$ cat config.mk
export PLATFORM = ihp-sg13g2
export DESIGN_NAME = bcd_scan_ctrl
export DESIGN_NICKNAME = d
export VERILOG_FILES = /design/src/rtl/bcd_scan_pkg.sv /design/src/rtl/bcd_scan_timer.sv /design/src/rtl/bcd_scan_ctrl.sv
export SDC_FILE = /design/constraint.sdc
export NUM_CORES = 1
export LEC_CHECK = 0
export BUFFER_PORTS_ARGS = -buffer_cell sg13g2_buf_4
export CAP_MARGIN = 20
export CORE_MARGIN = 25
export CORE_UTILIZATION = 60
export CTS_BUF_LIST = sg13g2_buf_16
export CTS_CLUSTER_SIZE = 7
export DETAILED_ROUTE_END_ITERATION = 10
export PLACE_DENSITY = 0.95
export SLEW_MARGIN = 30
export SYNTH_ARGS = -nofsm -noshare
export SYNTH_HDL_FRONTEND = slang
export SYNTH_SLANG_ARGS = --single-unit
$ cat constraint.sdc
create_clock -name clk -period 3.7 [get_ports clk]
set_input_delay 0.185 -clock clk [delete_from_list [all_inputs] [get_ports clk]]
set_output_delay 0.185 -clock clk [all_outputs]
set_load 0.01 [all_outputs]
$ cat src/rtl/bcd_scan_pkg.sv
// Shared types, widths and helpers for the BCD display scan controller.
package bcd_scan_pkg;

  localparam int BIN_W = 6;
  localparam int BCD_W = 4;

  typedef enum logic [1:0] {
    IDLE,
    LOAD,
    CAPT,
    HOLD
  } state_t;

  // Each channel owns two consecutive slots: units (even) then tens (odd).
  function automatic int unsigned slot_to_channel(input int unsigned slot);
    return slot >> 1;
  endfunction

endpackage

$ cat src/rtl/bcd_scan_timer.sv
// Per-slot hold timer: counts 0..HOLD_CYC-1 while run is high, tc marks the last cycle.
module bcd_scan_timer #(
  parameter int HOLD_CYC = 50000
) (
  input  logic clk,
  input  logic rst_n,
  input  logic clear,
  input  logic run,
  output logic tc
);

  localparam int CNT_W = (HOLD_CYC > 1) ? $clog2(HOLD_CYC) : 1;
  localparam logic [CNT_W-1:0] LAST = CNT_W'(HOLD_CYC - 1);

  logic [CNT_W-1:0] cnt_q;

  always_ff @(posedge clk or negedge rst_n) begin
    if (!rst_n) begin
      cnt_q <= '0;
    end else if (clear) begin
      cnt_q <= '0;
    end else if (run) begin
      cnt_q <= (cnt_q == LAST) ? '0 : cnt_q + CNT_W'(1);
    end
  end

  assign tc = run && (cnt_q == LAST);

endmodule

$ cat src/rtl/bcd_scan_ctrl.sv
// Time-multiplexed 7-segment scan scheduler sharing one external binary-to-BCD converter.
// Optional leading-zero blanking of tens digits is enabled by defining BCD_SCAN_LZB_EN.
module bcd_scan_ctrl
  import bcd_scan_pkg::*;
#(
  parameter int NUM_CH        = 2,
  parameter int HOLD_CYC      = 50000,
  parameter int AN_ACTIVE_LOW = 1
) (
  input  logic                    clk,
  input  logic                    rst_n,
  input  logic                    en,
  input  logic [BIN_W*NUM_CH-1:0] val_flat,
  output logic [BIN_W-1:0]        conv_bin,
  input  logic [BCD_W-1:0]        conv_tens,
  input  logic [BCD_W-1:0]        conv_units,
  output logic [2*NUM_CH-1:0]     an,
  output logic [BCD_W-1:0]        digit,
  output logic                    frame_done
);

  localparam int AN_W   = 2 * NUM_CH;
  localparam int SLOT_W = (AN_W > 2) ? $clog2(AN_W) : 1;
  localparam int CH_W   = (NUM_CH > 1) ? $clog2(NUM_CH) : 1;
  localparam logic [SLOT_W-1:0] LAST_SLOT = SLOT_W'(AN_W - 1);
  localparam logic [AN_W-1:0]   AN_OFF    = (AN_ACTIVE_LOW != 0) ? {AN_W{1'b1}} : {AN_W{1'b0}};

  // Registered state is kept in named signals so checkers can bind to it.
  state_t            state_q, state_d;
  logic [SLOT_W-1:0] slot_q, slot_d;
  logic [BIN_W-1:0]  snap_q [NUM_CH];
  logic [BIN_W-1:0]  conv_q, conv_d;
  logic [BCD_W-1:0]  digit_q, digit_d;
  logic [AN_W-1:0]   an_q, an_d;
  logic              frame_q, frame_d;
  logic              snap_load;
  logic              lit_d;
  logic [AN_W-1:0]   onehot_d;
  logic [CH_W-1:0]   ch_idx;
  logic              hold_tc;

  assign ch_idx = CH_W'(slot_to_channel(32'(slot_q)));

  bcd_scan_timer #(
    .HOLD_CYC (HOLD_CYC)
  ) u_timer (
    .clk   (clk),
    .rst_n (rst_n),
    .clear (state_q == CAPT),
    .run   (state_q == HOLD),
    .tc    (hold_tc)
  );

  always_comb begin
    state_d   = state_q;
    slot_d    = slot_q;
    conv_d    = conv_q;
    digit_d   = digit_q;
    frame_d   = 1'b0;
    snap_load = 1'b0;
    case (state_q)
      IDLE: begin
        if (en) begin
          snap_load = 1'b1;
          slot_d    = '0;
          state_d   = LOAD;
        end
      end
      LOAD: begin
        conv_d  = snap_q[ch_idx];
        state_d = CAPT;
      end
      CAPT: begin
        // conv_bin has been stable for a full cycle, so the converter output is settled.
        digit_d = slot_q[0] ? conv_tens : conv_units;
        state_d = HOLD;
      end
      HOLD: begin
        if (hold_tc) begin
          if (!en) begin
            state_d = IDLE;
          end else if (slot_q == LAST_SLOT) begin
            frame_d   = 1'b1;
            snap_load = 1'b1;
            slot_d    = '0;
            state_d   = LOAD;
          end else begin
            slot_d  = slot_q + SLOT_W'(1);
            state_d = LOAD;
          end
        end
      end
      default: state_d = IDLE;
    endcase

    // Anodes are decoded from next state so the pins come straight from flops.
    lit_d = (state_d == HOLD);
`ifdef BCD_SCAN_LZB_EN
    if (slot_d[0] && (digit_d == '0)) begin
      lit_d = 1'b0;
    end
`endif
    onehot_d = lit_d ? (AN_W'(1) << slot_d) : '0;
    an_d     = (AN_ACTIVE_LOW != 0) ? ~onehot_d : onehot_d;
  end

  always_ff @(posedge clk or negedge rst_n) begin
    if (!rst_n) begin
      state_q <= IDLE;
      slot_q  <= '0;
      conv_q  <= '0;
      digit_q <= '0;
      an_q    <= AN_OFF;
      frame_q <= 1'b0;
      for (int c = 0; c < NUM_CH; c++) begin
        snap_q[c] <= '0;
      end
    end else begin
      state_q <= state_d;
      slot_q  <= slot_d;
      conv_q  <= conv_d;
      digit_q <= digit_d;
      an_q    <= an_d;
      frame_q <= frame_d;
      // One snapshot per frame keeps tens and units of a channel coherent.
      if (snap_load) begin
        for (int c = 0; c < NUM_CH; c++) begin
          snap_q[c] <= val_flat[c*BIN_W +: BIN_W];
        end
      end
    end
  end

  assign conv_bin   = conv_q;
  assign digit      = digit_q;
  assign an         = an_q;
  assign frame_done = frame_q;

endmodule

==> metrics.md, run 1 <==
| Metric | Value |
|---|---|
| Initial antenna violation count | 0 |
| Tcrit/Tclk final | 0.532 |
| Setup bufs post-CTS | 0 |
| Main combinational cell family by area after synthesis | simple AND/OR/NAND/NOR gates |
| #FFs+latches synth | 47 |
| Seq/Total Area, Yosys | 0.561 |
| Cell with the most instances after synthesis | dfrbpq_1 |
| Net Count, Synth | 258 |
| Buf+Inv Stages, Crit Path | 1 |
| Top cells by count, synth | dfrbpq_1, a21oi_1, nor2_1, inv_1, o21ai_1 |
| Initial DRC count | 211 |
| Compound-Gate Fraction of Synth Area | 0.137 |
| Final Hold Slack | 215 ps |
| Final hold vios | 0 |
| Distinct cells, synth | 27 |
| Reg clk slew, reported paths | 20 ps |
| Die Ht | 133 µm |
| Synth area leader | dfrbpq_1 |
| Final Setup Violations | 0 |
| Final Wtd Congestion | 0.515 |
| Register area | 0.00230 mm² |
| Post-CTS Resized | 0 |
| Worst hold path type | input port to async pin |
| Delay-heaviest family, CP | simple AND/OR/NAND/NOR gates |
| Synth top area share | 0.561 |
| FILL cells | 237 |
| RSZ-0062 raised after global routing | no |
| DR DRC count | 0 |
| Area Overhead vs Synth | 24.0% |
| XOR/XNOR share of the synthesized area | 0 |
| Slew HR | 0.834 |
| Overall routed net length | 8260 µm |
| Largest net degree at the start of global routing | 9 |
| Setup ws final | 1730 ps |
| Clock period minus worst slack | 1970 ps |
| Worst Max-Slew Pin Slew | 416 ps |
| Worst skew pair latency | 160 ps |
| Max-fanout violation count | 0 |
| I/O Buffers | 37 |
| Startpoint types | register |
| Critical Path Fanout Max | 8 |
| Ys Warns | 1 |
| Worst Path Required | 3740 ps |
| Clock Path Buffers | 2 |
| Nets | 316 |
| First-pass GRT wire length | 12900 µm |
| Vias per cell | 6.85 |
| Drt pass-1 iters | 4 |
| Crit-path cells | nand4_1, or4_1, or2_1, o21ai_1, buf_1, mux2_1 |
| Vias in the first global route | 1930 |
| Post-synthesis simple-gate area fraction | 0.187 |
| Root Buffer | buf_16 |
| Pwr dens | 236 mW/mm² |
| Core Area | 0.00652 mm² |
| Fmax | 508 MHz |
| N_diodes | 0 |
| TritonCTS clock tree | built |
| Mapped Area | 0.00410 mm² |
| Top cells by area, synth | dfrbpq_1, a21oi_1, mux2_1, nor2_1, o21ai_1 |
| Max-cap violation count | 0 |
| Syn avg cell area | 17.5 µm² |
| Initial Utilization | 0.630 |
| Crit-path max cell delay | 340 ps |
| Clk sinks | 47 |
| Footprint of the multi-input gates | 0.00159 mm² |
| Critical path class | register to register |
| Setup_tns | 0 ps |
| Mux cell area share after synthesis | 0.0632 |
| TAP cells | 0 |
| H-tree depth | 3 |
| VDD IR max | 0.00237 V |
| Main flop type after synthesis | dfrbpq_1 |
| Die Area | 0.0176 mm² |
| Total gr overflow | 0 |
| Slew Limit Fails | 0 |
| Std-Cell Rows | 21 |
| Hold buffer count at CTS | 0 |
| CP endpoint kind | register |
| HPWL after DPL | 5740 µm |
| Worst Skew | 3.59 ps |
| Total GRT Usage | 0.0666 |
| Vias | 2001 |
| CTS buffer count | 9 |
| Critical Path AT | 2010 ps |
| Cell leakage power | 135 nW |
| Die Wd | 133 µm |
| Status | finished clean |
| Drt wl/cell | 28.3 µm |
| Pre-CTS setup slack | 1790 ps |
| Total power | 1.20 mW |
| Layout cell share with drive strength beyond 1 | 0.171 |
| Antenna Violating Nets Remaining | 0 |
| Max stage delay cell, worst path | o21ai_1 |
| IO Pins | 38 |
| Cells after Synth | 235 |
-- power by group --
| part | total, mW | switching, mW | internal [mW] |
|---|---|---|---|
| clock | 0.500 | 0.146 | 0.354 |
| combinational | 0.0275 | 0.0118 | 0.0157 |
| sequential | 0.676 | 0.000691 | 0.675 |
| total | 1.20 | 0.158 | 1.04 |
-- through the flow --
step	std cells	utilization	instance area, µm²
floorplan	235	-	4100
global placement	282	0.717	4670
detailed placement	282	0.717	4670
CTS	292	0.781	5090
global route	292	0.781	5090
finish	292	0.781	5090
-- cell type report --
| type | count | share of cell area |
|---|---|---|
| flip-flops and latches | 47 | 0.453 |
| multi-input cells | 159 | 0.312 |
| repair buffers | 57 | 0.134 |
| clock buffers | 9 | 0.0802 |
| inverters | 19 | 0.0203 |
| clock inverters | 1 | 0.00107 |
-- flip-flops by register name, summed over array words and instances (netlist names) --
name           cells
frame_done         1
slot_q             2
state_q            2
an                 4
conv_bin           6
snap_q            12
u_timer.cnt_q     16
digit              4
-- cell families after synthesis --
kind of cell,count (synthesis)
DFF,47
buffers and inverters,29
muxes,14
AOI/OAI and AO/OA,58
and+or+nand+nor,87
-- final timing paths --
kind                                    from                 to  slack (ps)  cells after the start
max                         u_timer.cnt_q[0]          snap_q[3]        1730                      6
min reg2reg                u_timer.cnt_q[15]  u_timer.cnt_q[15]         300                      2
min in group clk                 val_flat[8]          snap_q[2]         220                      2
max reg2reg                 u_timer.cnt_q[0]          snap_q[3]        1730                      6
min                                    rst_n          snap_q[0]         220                      1
max in group asynchronous              rst_n           digit[1]        2740                      4
-- cell usage in the layout (no fill, tap or decap) --
cell type / instances
a21o_1: 4
a21oi_1: 26
a221oi_1: 1
a22oi_1: 8
and2_1: 10
buf_1: 20
buf_16: 9
buf_4: 37
dfrbpq_1: 47
inv_1: 20
mux2_1: 11
mux2_2: 3
nand2_1: 14
nand2b_1: 4
nand3_1: 4
nand3b_1: 1
nand4_1: 10
nor2_1: 26
nor2b_1: 1
nor3_1: 7
nor4_1: 3
o21ai_1: 19
or2_1: 3
or3_1: 1
or4_1: 2
or4_2: 1
-- layer usage --
metal   global-route usage  part of all wire  wire length, µm
Metal3              0.0934              0.40             3340
Metal4             0.00783              0.10              858
Metal2               0.176              0.49             4060
Metal5                   0           0.00036                3
Power figures use the tool's default switching activity.
==> run 2, diff against run 1 <==
--- a/config.mk
+++ b/config.mk
@@ -8,11 +8,11 @@
 export BUFFER_PORTS_ARGS = -buffer_cell sg13g2_buf_4
 export CAP_MARGIN = 20
 export CORE_MARGIN = 25
-export CORE_UTILIZATION = 60
+export CORE_UTILIZATION = 51
 export CTS_BUF_LIST = sg13g2_buf_16
 export CTS_CLUSTER_SIZE = 7
 export DETAILED_ROUTE_END_ITERATION = 10
-export PLACE_DENSITY = 0.95
+export PLACE_DENSITY = 0.87
 export SLEW_MARGIN = 30
 export SYNTH_ARGS = -nofsm -noshare
 export SYNTH_HDL_FRONTEND = slang
==> constraint.sdc (replaced) <==
create_clock -name clk -period 1.8 [get_ports clk]
set_input_delay 0.09 -clock clk [delete_from_list [all_inputs] [get_ports clk]]
set_output_delay 0.09 -clock clk [all_outputs]
set_load 0.01 [all_outputs]
==> run 2 against run 1 <==
Highest routed layer is now Metal4. Routed wire length shrank 7.9%. Critical path type unchanged. Flip-flop and latch count is the same. Critical path depth is the same. Clock-buffer cell count is the same.
==> metrics.md, run 2 (synthesized netlist as in run 1, its figures left out) <==
| Metric | Value |
|---|---|
| HPWL after DPL | 5740 µm (about the same) |
| Crit-path cells | nand4_1, or4_1, or2_1, o21ai_1, buf_8, mux2_1 |
| Initial antenna violation count | 0 (unchanged) |
| Final Wtd Congestion | 0.514 (-0.21%) |
| Worst reg2reg path endpoint | snap_q[6] |
| Worst Path Required | 1840 ps (-1900 ps) |
| Max-fanout violation count | 0 (unchanged) |
| WL Metal4 | 288 µm (-66%) |
| Final Hold Slack | 121 ps (-94.3 ps) |
| Vias per cell | 6.46 (-5.7%) |
| TritonCTS clock tree | built |
| Worst Skew | 3.53 ps (-0.0597 ps) |
| Layout cell share with drive strength beyond 1 | 0.172 (+0.000484) |
| N_diodes | 0 (unchanged) |
| VDD IR max | 0.00475 V (+100%) |
| Status | finished clean |
| Worst Max-Slew Pin Slew | 382 ps (-34.6 ps) |
| Hold buffer count at CTS | 0 (unchanged) |
| Die Area | 0.0195 mm² (+11%) |
| IO Pins | 38 (unchanged) |
| Setup_tns | 0 ps (unchanged) |
| Nets | 321 (+1.6%) |
| Fmax | 624 MHz (+23%) |
| Tcrit/Tclk final | 0.890 (+0.358) |
| Hold path depth | 2 |
| H-tree depth | 3 (unchanged) |
| RSZ-0062 raised after global routing | no |
| Area Overhead vs Synth | 25.2% |
| Critical path class | register to register |
| Clk sinks | 47 (unchanged) |
| Hold EP | snap_q[9] |
| Most flop-heavy register | u_timer.cnt_q |
| Final Instance Area | 0.00514 mm² (+1.0%) |
| R2r startpoint | u_timer.cnt_q[0] |
| Setup ws final | 198 ps (-1540 ps) |
| Metal3 WL | 3130 µm (-6.2%) |
| Post-placement cell area | 0.00473 mm² (+1.1%) |
| Drt wl/cell | 25.6 µm (-9.4%) |
| Vias in the first global route | 1898 (-1.7%) |
| Initial DRC count | 123 (-42%) |
| Crit-path max cell delay | 340 ps (about the same) |
| Pre-CTS setup slack | 219 ps (-1570 ps) |
| Total GRT Usage | 0.0546 (-0.0120) |
| Vias | 1919 (-4.1%) |
| Slew Limit Fails | 0 (unchanged) |
| Largest net degree at the start of global routing | 9 (unchanged) |
| Final Setup Violations | 0 (unchanged) |
| Clock Path Buffers | 2 (unchanged) |
| Worst skew pair latency | 160 ps (about the same) |
| Max-cap violation count | 0 (unchanged) |
| Cell leakage power | 206 nW (+52%) |
| Drt pass-1 iters | 4 (unchanged) |
| Die Wd | 140 µm (+5.3%) |
| CP endpoint kind | register |
| Setup bufs post-CTS | 0 (unchanged) |
| TAP cells | 0 (unchanged) |
| Critical Path AT | 1640 ps (-370 ps) |
| I/O Buffers | 37 (unchanged) |
| Pwr dens | 481 mW/mm² (+100%) |
| Most common cell after layout, fill and taps aside | dfrbpq_1 |
| Std-Cell Rows | 23 (+9.5%) |
| Critical Path Fanout Max | 8 (unchanged) |
| DR DRC count | 0 (unchanged) |
| Max FFs per register | 16 (unchanged) |
| Root Buffer | buf_16 |
| Worst hold path type | input port to register |
| Hold_sp | val_flat[3] |
| Reg clk slew, reported paths | 20 ps (about the same) |
| Initial Utilization | 0.532 (-0.0983) |
| Slew HR | 0.848 (+0.0138) |
| Antenna Violating Nets Remaining | 0 (unchanged) |
| Most frequent cells in the layout | dfrbpq_1, buf_4, nor2_1, a21oi_1, buf_1 |
| Total gr overflow | 0 (unchanged) |
| Max stage delay cell, worst path | o21ai_1 |
| Max Used Layer | Metal4 |
| Die Ht | 140 µm (+5.3%) |
| Core Area | 0.00772 mm² (+18%) |
| WL Metal2 | 4190 µm (+3.3%) |
| Final hold vios | 0 (unchanged) |
| CTS buffer count | 9 (unchanged) |
| Startpoint types | register |
| Clock period minus worst slack | 1600 ps (-365 ps) |
| Total power | 2.47 mW (+110%) |
| Slack of the worst reg-to-reg path | 200 ps (-1540 ps) |
| Overall routed net length | 7610 µm (-7.9%) |
| First-pass GRT wire length | 12100 µm (-6.4%) |
| Worst reg-to-reg path cell count | 6 (unchanged) |
| Post-CTS Resized | 0 (unchanged) |
[run 2: metrics by stage]
| stage | utilization | cells |
|---|---|---|
| finish | 0.666 | 297 |
| global route | 0.666 | 297 |
| CTS | 0.666 | 297 |
| detailed placement | 0.612 | 287 |
| global placement | 0.612 | 287 |
| floorplan | - | 235 |
[run 2: worst max-delay path by stage]
stage / start / endpoint / depth (start not counted)
floorplan: u_timer.cnt_q[0] / snap_q[10] / 8
CTS: u_timer.cnt_q[0] / snap_q[6] / 6
global route: state_q[1] / snap_q[0] / 6
global placement: u_timer.cnt_q[0] / snap_q[9] / 6
finish: u_timer.cnt_q[0] / snap_q[6] / 6
detailed placement: u_timer.cnt_q[0] / snap_q[6] / 6
[run 2: metal layers]
| metal | global-route usage | vias up |
|---|---|---|
| Metal1 | - | 980 |
| Metal2 | 0.147 | 880 |
| Metal3 | 0.0792 | 59 |
| Metal4 | 0 | 0 |
| Metal5 | 0 | - |
[run 2: layout make-up]
| type | instances | area (µm²) |
|---|---|---|
| clock buffers | 9 | 408 |
| flip-flops and latches | 47 | 2300 |
| repair buffers | 62 | 735 |
| clock inverters | 1 | 5.44 |
| fillers | 346 | 2580 |
| multi-input cells | 159 | 1590 |
| inverters | 19 | 103 |
[run 2: where the power goes]
group	internal [mW]	switching [mW]
Combinational	0.0330	0.0249
Sequential	1.39	0.00131
Clock	0.727	0.299
Total	2.15	0.325
[run 2: critical path: cells and delay by family (launching register included)]
kind | cells | cell delay [ps]
muxes | 1 | 160
buffers and inverters | 1 | 180
and+or+nand+nor | 3 | 560
DFF | 1 | 230
AOI/OAI and AO/OA | 1 | 340
